`src/rtl/shift_reg2_pkg.sv`:
```
// Shared constants and types for the shift_reg2 controller and its datapath register.
// Holds the direction codes, the command opcode enum and the controller FSM states.
package shift_reg2_pkg;

    localparam int DEFAULT_DATA_W = 8;
    localparam int DEFAULT_CNT_W  = 3;

    localparam logic [2:0] DIR_SHR  = 3'b000;
    localparam logic [2:0] DIR_LOAD = 3'b011;
    localparam logic [2:0] DIR_ROL2 = 3'b100;

    typedef enum logic [1:0] {
        OP_LOAD     = 2'b00,
        OP_SHR      = 2'b01,
        OP_ROL2     = 2'b10,
        OP_LOAD_SHR = 2'b11
    } op_t;

    typedef enum logic [2:0] {
        IDLE,
        LOAD,
        STEP,
        SETTLE,
        RESP
    } state_t;

    // Only ROL2 rotates; every other stepping operation is a logical right shift.
    function automatic logic [2:0] step_dir(input op_t op);
        return (op == OP_ROL2) ? DIR_ROL2 : DIR_SHR;
    endfunction

endpackage

```
`src/rtl/shift_reg2_ctrl_if.sv`:
```
// Command and response handshake bundle between the control logic and shift_reg2_ctrl.
// The master side issues commands and consumes responses.
interface shift_reg2_ctrl_if
    import shift_reg2_pkg::*;
#(
    parameter int DATA_W = DEFAULT_DATA_W,
    parameter int CNT_W  = DEFAULT_CNT_W
);

    logic              cmd_valid;
    logic              cmd_ready;
    logic [1:0]        cmd_op;
    logic [CNT_W-1:0]  cmd_count;
    logic [DATA_W-1:0] cmd_data;
    logic              rsp_valid;
    logic              rsp_ready;
    logic [DATA_W-1:0] rsp_data;

    modport master (
        output cmd_valid, cmd_op, cmd_count, cmd_data, rsp_ready,
        input  cmd_ready, rsp_valid, rsp_data
    );

    modport slave (
        input  cmd_valid, cmd_op, cmd_count, cmd_data, rsp_ready,
        output cmd_ready, rsp_valid, rsp_data
    );

endinterface

```
`src/rtl/shift_reg2_ctrl.sv`:
```
// Sequences shift_reg2 pins for one command at a time and returns the resulting register value.
// All outputs, including the shift-register pins, are registered.
module shift_reg2_ctrl
    import shift_reg2_pkg::*;
#(
    parameter int DATA_W = DEFAULT_DATA_W,
    parameter int CNT_W  = DEFAULT_CNT_W
) (
    input  logic              clk,
    input  logic              reset,
    shift_reg2_ctrl_if.slave  bus,
    output logic              sr_enable,
    output logic [2:0]        sr_shift_direction,
    output logic [DATA_W-1:0] sr_data_in,
    input  logic [DATA_W-1:0] sr_data_out
);

    state_t           state;
    op_t              op;
    logic [CNT_W-1:0] count;
    logic [CNT_W-1:0] step_cnt;

    // step_cnt holds the enable cycles still to run, including the current one.
    always_ff @(posedge clk) begin
        if (reset) begin
            state              <= IDLE;
            op                 <= OP_LOAD;
            count              <= '0;
            step_cnt           <= '0;
            bus.cmd_ready      <= 1'b1;
            bus.rsp_valid      <= 1'b0;
            bus.rsp_data       <= '0;
            sr_enable          <= 1'b0;
            sr_shift_direction <= DIR_SHR;
            sr_data_in         <= '0;
        end else begin
            case (state)
                IDLE: begin
                    if (bus.cmd_valid) begin
                        op            <= op_t'(bus.cmd_op);
                        count         <= bus.cmd_count;
                        sr_data_in    <= bus.cmd_data;
                        bus.cmd_ready <= 1'b0;
                        if (op_t'(bus.cmd_op) == OP_LOAD || op_t'(bus.cmd_op) == OP_LOAD_SHR) begin
                            state              <= LOAD;
                            sr_enable          <= 1'b1;
                            sr_shift_direction <= DIR_LOAD;
                        end else if (bus.cmd_count != '0) begin
                            state              <= STEP;
                            step_cnt           <= bus.cmd_count;
                            sr_enable          <= 1'b1;
                            sr_shift_direction <= step_dir(op_t'(bus.cmd_op));
                        end else begin
                            state <= SETTLE;
                        end
                    end
                end

                LOAD: begin
                    if (op == OP_LOAD_SHR && count != '0) begin
                        state              <= STEP;
                        step_cnt           <= count;
                        sr_shift_direction <= DIR_SHR;
                    end else begin
                        state              <= SETTLE;
                        sr_enable          <= 1'b0;
                        sr_shift_direction <= DIR_SHR;
                    end
                end

                STEP: begin
                    step_cnt <= step_cnt - CNT_W'(1);
                    if (step_cnt == CNT_W'(1)) begin
                        state              <= SETTLE;
                        sr_enable          <= 1'b0;
                        sr_shift_direction <= DIR_SHR;
                    end
                end

                // The last enabled edge has landed, so data_out is final here.
                SETTLE: begin
                    bus.rsp_data  <= sr_data_out;
                    bus.rsp_valid <= 1'b1;
                    state         <= RESP;
                end

                RESP: begin
                    if (bus.rsp_ready) begin
                        bus.rsp_valid <= 1'b0;
                        bus.cmd_ready <= 1'b1;
                        state         <= IDLE;
                    end
                end

                default: state <= IDLE;
            endcase
        end
    end

endmodule

```
`src/flat_wrapper.sv`:
```
// flat-port wrapper written by rule: the top's interface ports become plain ports
module shift_reg2_ctrl_flat import shift_reg2_pkg::*;
#(
    parameter int DATA_W = DEFAULT_DATA_W,
    parameter int CNT_W  = DEFAULT_CNT_W
)
  (clk, reset, sr_enable, sr_shift_direction, sr_data_in, sr_data_out, bus_cmd_valid, bus_cmd_op, bus_cmd_count, bus_cmd_data, bus_rsp_ready, bus_cmd_ready, bus_rsp_valid, bus_rsp_data);
  shift_reg2_ctrl_if #(.DATA_W(DATA_W), .CNT_W(CNT_W)) bus_i ();
  input  logic clk;
  input  logic reset;
  output logic sr_enable;
  output logic [2:0] sr_shift_direction;
  output logic [DATA_W-1:0] sr_data_in;
  input  logic [DATA_W-1:0] sr_data_out;
  input wire logic [$bits(bus_i.cmd_valid)-1:0] bus_cmd_valid;
  input wire logic [$bits(bus_i.cmd_op)-1:0] bus_cmd_op;
  input wire logic [$bits(bus_i.cmd_count)-1:0] bus_cmd_count;
  input wire logic [$bits(bus_i.cmd_data)-1:0] bus_cmd_data;
  input wire logic [$bits(bus_i.rsp_ready)-1:0] bus_rsp_ready;
  output wire logic [$bits(bus_i.cmd_ready)-1:0] bus_cmd_ready;
  output wire logic [$bits(bus_i.rsp_valid)-1:0] bus_rsp_valid;
  output wire logic [$bits(bus_i.rsp_data)-1:0] bus_rsp_data;
  assign bus_i.cmd_valid = bus_cmd_valid;
  assign bus_i.cmd_op = bus_cmd_op;
  assign bus_i.cmd_count = bus_cmd_count;
  assign bus_i.cmd_data = bus_cmd_data;
  assign bus_i.rsp_ready = bus_rsp_ready;
  assign bus_cmd_ready = bus_i.cmd_ready;
  assign bus_rsp_valid = bus_i.rsp_valid;
  assign bus_rsp_data = bus_i.rsp_data;
  shift_reg2_ctrl #(.DATA_W(DATA_W), .CNT_W(CNT_W)) u_core (.clk(clk), .reset(reset), .bus(bus_i), .sr_enable(sr_enable), .sr_shift_direction(sr_shift_direction), .sr_data_in(sr_data_in), .sr_data_out(sr_data_out));
endmodule
```
`config.mk`:
```
export PLATFORM = asap7
export DESIGN_NAME = shift_reg2_ctrl_flat
export DESIGN_NICKNAME = d
export VERILOG_FILES = /design/src/rtl/shift_reg2_pkg.sv /design/src/rtl/shift_reg2_ctrl_if.sv /design/src/rtl/shift_reg2_ctrl.sv /design/src/flat_wrapper.sv
export SDC_FILE = /design/constraint.sdc
export NUM_CORES = 1
export LEC_CHECK = 0
export ABC_AREA = 1
export BUFFER_PORTS_ARGS = -buffer_cell BUFx4_ASAP7_75t_R
export CORE_AREA = 1.2 1.2 9.9 11
export CORNER = TC
export DETAILED_ROUTE_END_ITERATION = 6
export DIE_AREA = 0 0 11.1 12.2
export GPL_ROUTABILITY_DRIVEN = 0
export SLEW_MARGIN = 40
export SYNTH_ARGS = -nofsm -noshare
export SYNTH_HDL_FRONTEND = slang
export SYNTH_SLANG_ARGS = --single-unit
```
`constraint.sdc`:
```
# times in ps, capacitances in fF
create_clock -name clk -period 420 [get_ports clk]
set_clock_uncertainty 20 [all_clocks]
set_input_delay 42 -clock clk [delete_from_list [all_inputs] [get_ports clk]]
set_output_delay 42 -clock clk [all_outputs]
set_load 1 [all_outputs]
```
==> results of run 1 <==
[cell usage after synthesis]
cell type,n
XNOR2x2,2
AO21x1,3
INVx2,3
NOR2x2,1
BUFx3,1
NAND2x1,26
DFFHQNx1,32
AO22x1,1
AND3x1,5
OA211x2,21
AND3x2,2
AOI211x1,1
AOI21x1,6
NAND2x2,3
AOI22x1,1
OA21x2,2
OR2x2,1
BUFx6f,1
AND2x2,4
NOR2x1,7
INVx4,1
NAND3x2,1
AND2x4,1
NOR3x1,2
INVx1,36
BUFx2,7
BUFx12f,1
OAI22x1,1
NAND3x1,5
INVx3,1
OAI21x1,9
OR4x1,10
[power by group through the flow]
| stage | Clock, uW | Sequential (uW) | Combinational, uW |
|---|---|---|---|
| after floorplan | 0 | 169 | 223 |
| after global placement | 0 | 178 | 253 |
| after detailed placement | 0 | 177 | 254 |
| after CTS | 54.3 | 173 | 255 |
| after global routing | 57.6 | 176 | 267 |
| final | 53.7 | 173 | 253 |
[per-stage QoR]
| stage | instance area [um^2] | utilization [%] |
|---|---|---|
| floorplan | 25.0 | - |
| global placement | 30.7 | 37.6 |
| detailed placement | 30.7 | 37.6 |
| CTS | 31.4 | 38.5 |
| global route | 31.7 | 38.8 |
| finish | 31.7 | 38.8 |
[cell families (layout without fill, tap and decap cells)]
kind of cell              after synthesis  in the layout
and+or+nand+nor                        68             68
buffers and inverters                  51             99
AOI/OAI and AO/OA                      45             45
DFF                                    32             32
xor gates and xnor gates                2              2
[what timing repair did]
action | CTS | global route
endpoints found under the hold margin | 6 | 3
endpoints found under the setup margin | 0 | 0
hold buffers | 1 | 3
[final timing paths]
kind                              from              endpoint  slack (ps)
setup / recovery       u_core.state[1]          u_core.op[1]         103
hold / removal         bus_cmd_data[6]  u_core.sr_data_in[6]           6
setup reg to reg       u_core.state[1]          u_core.op[1]         103
hold reg to reg   u_core.bus.rsp_valid  u_core.bus.rsp_valid          44
[final cells by class]
cell class	instances	area, um^2
Fill cell	399	50.0
Multi-Input combinational cell	115	12.7
Sequential cell	32	9.33
Timing Repair Buffer	50	4.99
Tap cell	70	2.04
Inverter	41	1.91
Clock buffer	7	0.598
Clock inverter	1	0.0729
[sequential cells by signal, summed over array words and instances, names as in the netlist]
register	flops
u_core.bus.cmd_ready	1
u_core.op	2
u_core.bus.rsp_valid	1
u_core.sr_shift_direction	2
u_core.step_cnt	3
u_core.sr_enable	1
u_core.bus.rsp_data	8
u_core.count	3
u_core.sr_data_in	8
u_core.state	3
[routing by layer]
layer | up-vias | part of all wire (%)
M7 | - | 0
M6 | 0 | 0
M5 | 0 | 6.2
M4 | 26 | 9.1
M3 | 79 | 44
M2 | 935 | 40
M1 | 740 | -
==> summary.md, run 1 <==
| Metric | Value |
|---|---|
| Worst min path class | input port to register |
| Final wirelength | roughly 480 um |
| Seq/Total Area, Yosys | a little under two fifths |
| Max_cap viols | 0 |
| Number of stages on the worst setup path | 4 |
| Pins Over Slew Limit | 0 |
| Die area | 135 um^2 |
| RSZ-0062 raised after global routing | false |
| Leakage | 0.0271 uW |
| M2 usage in global routing | 9.61% |
| Die Width | 11.1 um |
| Status | complete, no violations |
| Synthesized area | around 25 um^2 |
| Req. time, crit path | 438 ps |
| Xor/xnor share of the synthesized area | under 10% |
| Actual slew at the worst max-slew pin | 150 ps |
| H-tree levels | 2 |
| M2 WL | 194 um |
| Layout Cells excl Fill | 316 |
| Layout area overhead | 26.8% |
| Buffers on Ports | 46 |
| M4 global-route usage | 2.61% |
| Critical path class | register to register |
| Clock power share | 11.2% |
| CP Max Fanout | 27 |
| Hold Fails Final Rpt | 0 |
| CTS sink count | 32 |
| Tot Pwr | ~480 uW |
| F_max | around 3.2 GHz |
| Post-Synthesis Cells | 198 |
| Mapped Nets | 223 |
| CTS Buffer Depth | 2 |
| Share of layout cells above drive strength 1 | 41.1% |
| Clock slew at reported path FFs | between 30 and 40 ps |
| Core area | 81.6 um^2 |
| DRT iter0 DRCs | 17 |
| Post-synthesis adder-cell area fraction | 0% |
| Biggest area consumer among synthesized cells | DFFHQNx1 |
| Period utilization | 75.4% |
| DR WL M3 | ~210 um |
| DRC violations left | 0 |
| Endpoints failing setup | 0 |
| Number of buffers created by CTS | 5 |
| Worst skew pair latency | 53 ps |
| Crit start category | register |
| Most common cell after layout, fill and taps aside | BUFx4 |
| Net Sw Frac | 41.2% |
| Synth Register Bits | 32 |
| Critical path data arrival time | roughly 340 ps |
| Final worst path period need | 317 ps |
| Final layout net count | 270 |
| Routing usage on M3 | 7.94% |
| Compound-cell area share of the yosys netlist | 21.1% |
| CP cell instances | NAND3x2 > INVx4 > NAND2x2 > OA211x2 |
| Post-CTS setup buffers | 0 |
| Gr busiest metal | M2 |
| Largest cells by area after synthesis | DFFHQNx1 (37%), OA211x2 (9.8%), NAND2x1 (9.1%), INVx1 (6.3%), OAI21x1 (4.2%) |
| PnR worst setup slack | 103 ps |
| Grt total ovfl | 0 |
| Detail Route Antenna Nets | 0 |
| DR vias/cell | 5.63 |
| Relative slew slack | between 50% and 60% |
| CTS tree | done |
| # IOs | 47 |
| First-pass GRT wire length | 780 um |
| Initial Util | 30.6% |
| Yosys top cell area share | 37.4% |
| CP max stage delay | 104 ps |
| Mean Syn Cell Area | 0.126 um^2 |
| Combinational fraction of design power | a little over half |
| N_diodes | 0 |
| CTS root buffer | BUFx2 |
| Site Rows | 35 |
| Synth warn | 1 |
| Min Hold Slack | 5.92 ps |
| Detailed-route wire length per cell | 1.53 um |
| Maximum VDD drop | 2870 uV |
| Largest family of logic cells by synthesized area | simple AND/OR/NAND/NOR gates |
| Net switching power | just under 200 uW |
| Pwr per Cell Area | 15200 nW/um^2 |
| GRT Overall Usage | between 4 and 5% |
| DR vias | 1780 |
| Most frequent cells in the layout | BUFx4 (46), INVx1 (36), DFFHQNx1 (32), NAND2x1 (26), OA211x2 (21) |
| Pre-CTS WS | 112 ps |
| Post-DP HPWL | 379 um |
| TritonRoute pass-1 iters | 2 |
| Simple-gate share of the synthesized area | between 20% and 30% |
| Post-Place Cells | slightly above 300 |
| Hold depth | 2 |
| Worst Path Buf+Inv | 1 |
| Setup TNS | 0 ps |
| Largest net degree at the start of global routing | 28 |
| Slowest CP cell | DFFHQNx1 |
| Crit path max-delay family | simple AND/OR/NAND/NOR gates |
| Sequential share of power | 36.0% |
| PostCTS Resize Cnt | 0 |
| R2R cell count | 4 |
| Pint | 282 uW |
| Yosys cell types | 32 |
| CP Capture Type | register |
| Die Height | 12.2 um |
| Vias in the first global route | roughly 1700 |
| M4 wire length | between 40 and 50 um |
Power figures use the tool's default switching activity.
==> inputs of run 2 (changes only) <==
==> constraint.sdc (replaced) <==
# times in ps, capacitances in fF
create_clock -name clk -period 300 [get_ports clk]
set_clock_uncertainty 20 [all_clocks]
set_input_delay 30 -clock clk [delete_from_list [all_inputs] [get_ports clk]]
set_output_delay 30 -clock clk [all_outputs]
set_load 1 [all_outputs]
==> run 2 against run 1 <==
Cell count increased by 5.1%. Power increased by 44%. Sequential power increased by 35%. Maximum frequency increased by 16%. Critical path depth increased by 2. Largest cell class unchanged. Sequential share of layout area decreased by 1.2 points. Clock power increased by 40%. Global-route usage increased by 0.30 points. First-iteration DRC count increased by 120%.
==> summary.md, run 2 (synthesis results as in run 1) <==
| Metric | Value |
|---|---|
| Grt total ovfl | 0 (unchanged) |
| H-tree levels | 2 (unchanged) |
| GRT Overall Usage | 4.83% (was 4.53%) |
| Fill count | 408 (was 399) |
| Buffers on Ports | 46 (unchanged) |
| Endpoints failing setup | 0 (unchanged) |
| CTS Buffer Depth | 2 (unchanged) |
| DR vias | 1785 (was 1780) |
| DRC violations left | 0 (unchanged) |
| Leakage | 0.0288 uW (was 0.0271 uW) |
| DR vias/cell | 5.38 (was 5.63) |
| Largest registers | u_core.bus.rsp_data (8), u_core.sr_data_in (8) (unchanged) |
| Worst skew pair latency | 52 ps (was 53 ps) |
| Cell area after layout | 33.0 um^2 (was 31.7 um^2) |
| CTS sink count | 32 (unchanged) |
| Die area | 135 um^2 (unchanged) |
| Final layout net count | 286 (was 270) |
| RSZ-0062 raised after global routing | false (unchanged) |
| Vias in the first global route | 1854 (was 1708) |
| Slowest CP cell | DFFHQNx1 (unchanged) |
| Layout area overhead | 32.2% (was 26.8%) |
| CP Max Fanout | 12 (was 27) |
| Critical path class | register to register (unchanged) |
| Critical path data arrival time | 301 ps (was 335 ps) |
| TritonRoute pass-1 iters | 2 (unchanged) |
| First-pass GRT wire length | 836 um (was 780 um) |
| Post-CTS setup buffers | 0 (unchanged) |
| Detail Route Antenna Nets | 0 (unchanged) |
| Dpl cell area | 31.2 um^2 (was 30.7 um^2) |
| N_diodes | 0 (unchanged) |
| # hold bufs at CTS | 15 (was 1) |
| Detailed-route wire length per cell | 1.52 um (was 1.53 um) |
| Site Rows | 35 (unchanged) |
| Pwr per Cell Area | 20900 nW/um^2 (was 15200 nW/um^2) |
| Final wirelength | 503 um (was 483 um) |
| Die Width | 11.1 um (unchanged) |
| Initial Util | 30.6% (unchanged) |
| Relative slew slack | 51.2% (was 53.1%) |
| Most common cell after layout, fill and taps aside | BUFx4 (unchanged) |
| PostCTS Resize Cnt | 0 (unchanged) |
| Most frequent cells in the layout | BUFx4 (46), INVx1 (36), DFFHQNx1 (32), NAND2x1 (26), OA211x2 (21) (unchanged) |
| Pins Over Slew Limit | 0 (unchanged) |
| # IOs | 47 (unchanged) |
| CP max stage delay | 88 ps (was 104 ps) |
| CTS tree | done (unchanged) |
| Post-DP HPWL | 380 um (was 379 um) |
| Maximum VDD drop | 3380 uV (was 2870 uV) |
| CTS root buffer | BUFx2 (unchanged) |
| Crit start category | register (unchanged) |
| F_max | 3.65 GHz (was 3.16 GHz) |
| Setup TNS | 0 ps (unchanged) |
| Multi-input logic area | 12.7 um^2 (unchanged) |
| Hold Fails Final Rpt | 0 (unchanged) |
| Final worst path period need | 274 ps (was 317 ps) |
| Largest net degree at the start of global routing | 26 (was 28) |
| Share of layout cells above drive strength 1 | 44.7% (was 41.1%) |
| Core area | 81.6 um^2 (unchanged) |
| Actual slew at the worst max-slew pin | 156 ps (was 150 ps) |
| CP cell instances | NAND3x2 > INVx4 > NAND2x2 > BUFx6f > NAND2x1 > OA211x2 (was NAND3x2 > INVx4 > NAND2x2 > OA211x2) |
| Number of buffers created by CTS | 5 (unchanged) |
| Req. time, crit path | 328 ps (was 438 ps) |
| FF+latch area | 9.33 um^2 (unchanged) |
| DRT iter0 DRCs | 38 (was 17) |
| Clock slew at reported path FFs | 33 ps (was 34 ps) |
| Worst min path class | input port to register (unchanged) |
| Status | complete, no violations (unchanged) |
| CP Capture Type | register (unchanged) |
| Die Height | 12.2 um (unchanged) |
| Period utilization | 91.3% (was 75.4%) |
| Max_cap viols | 0 (unchanged) |
## run 2: cell count changes in the layout (fill, tap and decap cells not counted)
cell,previous run,this run
BUFx3,0,3
BUFx2,9,20
BUFx6f,0,2
## run 2: final timing paths
path	startpoint	end	slack, ps	depth (start not counted)
hold reg to reg	u_core.bus.cmd_ready	u_core.bus.cmd_ready	44	2
setup reg to reg	u_core.state[0]	u_core.sr_data_in[4]	26	6
hold / removal	bus_cmd_data[7]	u_core.sr_data_in[7]	9	3
setup / recovery	u_core.state[0]	u_core.sr_data_in[4]	26	6
## run 2: layout make-up
class | count | area share [%]
Inverter | 41 | 5.79
Clock buffer | 7 | 1.81
Sequential cell | 32 | 28.3
Timing Repair Buffer | 66 | 19.2
Multi-Input combinational cell | 115 | 38.5
Tap cell | 70 | 6.18
Clock inverter | 1 | 0.221
## run 2: critical path, delay by kind of cell, from the launching register on
family	cells	cell delay, ps
AO/OA/AOI/OAI	1	35
buffers and inverters	2	46
flip-flops	1	88
AND/OR/NAND/NOR	3	77
## run 2: layer usage
metal	vias up	track usage (%)	part of all wire, %	wire (um)
M3	68	8.95	46	233
M7	-	0	0	0
M4	31	2.72	8.3	42
M5	0	2.22	5.8	29
M1	772	-	-	-
M2	914	9.90	39	198
M6	0	0	0	0
## run 2: stage by stage
step / worst slack (ps) / total power, uW / hold WS [ps] / utilization, % / std cells
3_3_place_gp: 33.2 / 619 / 39.4 / 38.3 / 309
5_1_grt: 18.0 / 719 / 3.73 / 40.4 / 332
4_1_cts: 26.3 / 695 / 7.69 / 40.4 / 332
6_report: 26.2 / 690 / 9.23 / 40.4 / 332
2_1_floorplan: 42.8 / 549 / 29.4 / - / 198
3_5_place_dp: 27.9 / 620 / 39.5 / 38.3 / 309
## run 2: power breakdown
group	internal, uW	total (uW)	switching, uW	leakage [uW]
combinational	180	381	201	0.0210
sequential	198	234	36.1	0.00716
clock	30.4	75.2	44.8	0.000691
total	408	690	282	0.0288
==> inputs of run 3 (changes only) <==
--- a/config.mk
+++ b/config.mk
@@ -9,6 +9,7 @@
 export BUFFER_PORTS_ARGS = -buffer_cell BUFx4_ASAP7_75t_R
 export CORE_AREA = 1.2 1.2 9.9 11
 export CORNER = TC
+export CTS_BUF_LIST = BUFx8_ASAP7_75t_R
 export DETAILED_ROUTE_END_ITERATION = 6
 export DIE_AREA = 0 0 11.1 12.2
 export GPL_ROUTABILITY_DRIVEN = 0
==> run 3 against run 2 <==
Power is 7.3% higher. Setup slack better by 4.3 ps. Critical path depth stayed put. Clock power is 68% higher. Largest power group unchanged. Cell count is 4.2% lower. Final area is 1.2% lower. Sequential share of layout area is 0.34 points higher.
==> summary.md, run 3 (synthesis results as in run 1) <==
| Metric | Value |
|---|---|
| Final layout net count | 272 (was 286) |
| DR vias | 1714 (was 1785) |
| Tot Pwr | 740 uW (was 690 uW) |
| Layout area overhead | 30.7% (was 32.2%) |
| Crit. Startpoint | u_core.state[0] (unchanged) |
| FF-to-FF Start | u_core.state[0] (unchanged) |
| Clock slew at reported path FFs | 15 ps (was 33 ps) |
| F_max | 3.71 GHz (was 3.65 GHz) |
| CP Max Fanout | 12 (unchanged) |
| Largest registers | u_core.bus.rsp_data (8), u_core.sr_data_in (8) (unchanged) |
| Setup TNS | 0 ps (unchanged) |
| N_diodes | 0 (unchanged) |
| CTS sink count | 32 (unchanged) |
| CTS root buffer | BUFx8 (was BUFx2) |
| Actual slew at the worst max-slew pin | 153 ps (was 156 ps) |
| Status | complete, no violations (unchanged) |
| Detail Route Antenna Nets | 0 (unchanged) |
| Hold path start | bus_cmd_data[5] (was bus_cmd_data[7]) |
| Net Sw Frac | 38.2% (was 40.8%) |
| Worst skew pair latency | 47 ps (was 52 ps) |
| Max_cap viols | 0 (unchanged) |
| Critical path data arrival time | 291 ps (was 301 ps) |
| Post-CTS setup buffers | 0 (unchanged) |
| Min Hold Slack | 1.98 ps (was 9.23 ps) |
| Largest net degree at the start of global routing | 26 (unchanged) |
| Net switching power | 282 uW (about the same) |
| Fill count | 415 (was 408) |
| H-tree levels | 2 (unchanged) |
| Detailed-route wire length per cell | 1.53 um (was 1.52 um) |
| Buffers on Ports | 46 (unchanged) |
| Core area | 81.6 um^2 (unchanged) |
| Die Width | 11.1 um (unchanged) |
| CP Capture Type | register (unchanged) |
| Pint | 458 uW (was 408 uW) |
| Final worst path period need | 269 ps (was 274 ps) |
| Most common cell after layout, fill and taps aside | BUFx4 (unchanged) |
| Vias in the first global route | 1796 (was 1854) |
| Relative slew slack | 52.2% (was 51.2%) |
| GRT Overall Usage | 4.71% (was 4.83%) |
| Period utilization | 89.8% (was 91.3%) |
| # IOs | 47 (unchanged) |
| Hold Fails Final Rpt | 0 (unchanged) |
| Site Rows | 35 (unchanged) |
| CTS Buffer Depth | 2 (unchanged) |
| DRC violations left | 0 (unchanged) |
| Pins Over Slew Limit | 0 (unchanged) |
| TritonRoute pass-1 iters | 2 (unchanged) |
| Final wirelength | 485 um (was 503 um) |
| Number of buffers created by CTS | 5 (unchanged) |
| DRT iter0 DRCs | 37 (was 38) |
| Share of layout cells above drive strength 1 | 41.5% (was 44.7%) |
| Grt total ovfl | 0 (unchanged) |
| First-pass GRT wire length | 812 um (was 836 um) |
| Die Height | 12.2 um (unchanged) |
| Maximum VDD drop | 3840 uV (was 3380 uV) |
| Leakage | 0.0289 uW (was 0.0288 uW) |
| Initial Util | 30.6% (unchanged) |
| Clock power share | 17.0% (was 10.9%) |
| RSZ-0062 raised after global routing | false (unchanged) |
| Combinational fraction of design power | 51.1% (was 55.2%) |
| CTS tree | done (unchanged) |
| Post-DP HPWL | 380 um (unchanged) |
| Req. time, crit path | 321 ps (was 328 ps) |
| Die area | 135 um^2 (unchanged) |
| DR vias/cell | 5.39 (was 5.38) |
| Sequential share of power | 31.8% (was 33.9%) |
| Critical path class | register to register (unchanged) |
| Most frequent cells in the layout | BUFx4 (46), INVx1 (36), DFFHQNx1 (32), NAND2x1 (26), OA211x2 (21) (unchanged) |
| Worst min path class | input port to register (unchanged) |
| Crit start category | register (unchanged) |
| Endpoints failing setup | 0 (unchanged) |
| Pwr per Cell Area | 22700 nW/um^2 (was 20900 nW/um^2) |
## run 3: changes by cell type in the layout (fill, tap and decap cells not counted), sizes merged
cell	delta
BUF	-14
## run 3: worst max-delay path, cell delays in order, from the launching register on
cell and delay, ps:
DFFHQNx1 82, NAND3x2 40, INVx4 16, NAND2x2 27
BUFx6f 30, NAND2x1 10, OA211x2 35
## run 3: power groups by stage
stage	Sequential (uW)	Clock (uW)	Combinational, uW
6_report	236	126	378
5_1_grt	239	133	399
4_1_cts	236	129	382
3_5_place_dp	240	0	380
3_3_place_gp	241	0	378
2_1_floorplan	236	0	313
## run 3: routing by layer
metal	global-route usage [%]	vias up	wire length [um]
M2	9.69	878	194
M3	8.46	64	218
M1	-	744	-
M7	0	-	0
M6	0	0	0
M4	2.84	28	42
M5	2.28	0	30
## run 3: area by class of cell
| class | instances | area, um^2 | area share [%] |
|---|---|---|---|
| clock buffers | 7 | 1.22 | 3.76 |
| clock inverters | 1 | 0.0729 | 0.224 |
| inverters | 41 | 1.91 | 5.86 |
| multi-input cells | 115 | 12.7 | 39.0 |
| flip-flops and latches | 32 | 9.33 | 28.6 |
| well taps | 70 | 2.04 | 6.26 |
| repair buffers | 52 | 5.32 | 16.3 |
## run 3: what timing repair did
action                    4_1_cts  5_1_grt
hold buffers                    1        0
hold endpoints to repair        6        0
gates resized for setup         0        0
## run 3: worst paths after layout
| check | to | slack (ps) | depth (start not counted) |
|---|---|---|---|
| hold reg to reg | u_core.bus.cmd_ready | 45 | 2 |
| setup / recovery | u_core.sr_data_in[4] | 31 | 6 |
| setup reg to reg | u_core.sr_data_in[4] | 31 | 6 |
| hold / removal | u_core.sr_data_in[5] | 2 | 2 |
## run 3: per-stage QoR
step	std cells	setup WS, ps	cell area (um^2)	util [%]
after floorplan	198	42.8	25.0	-
after global placement	309	33.2	31.2	38.3
after detailed placement	309	27.9	31.2	38.3
after CTS	318	31.0	32.6	39.9
after global routing	318	22.6	32.6	39.9
final	318	30.5	32.6	39.9
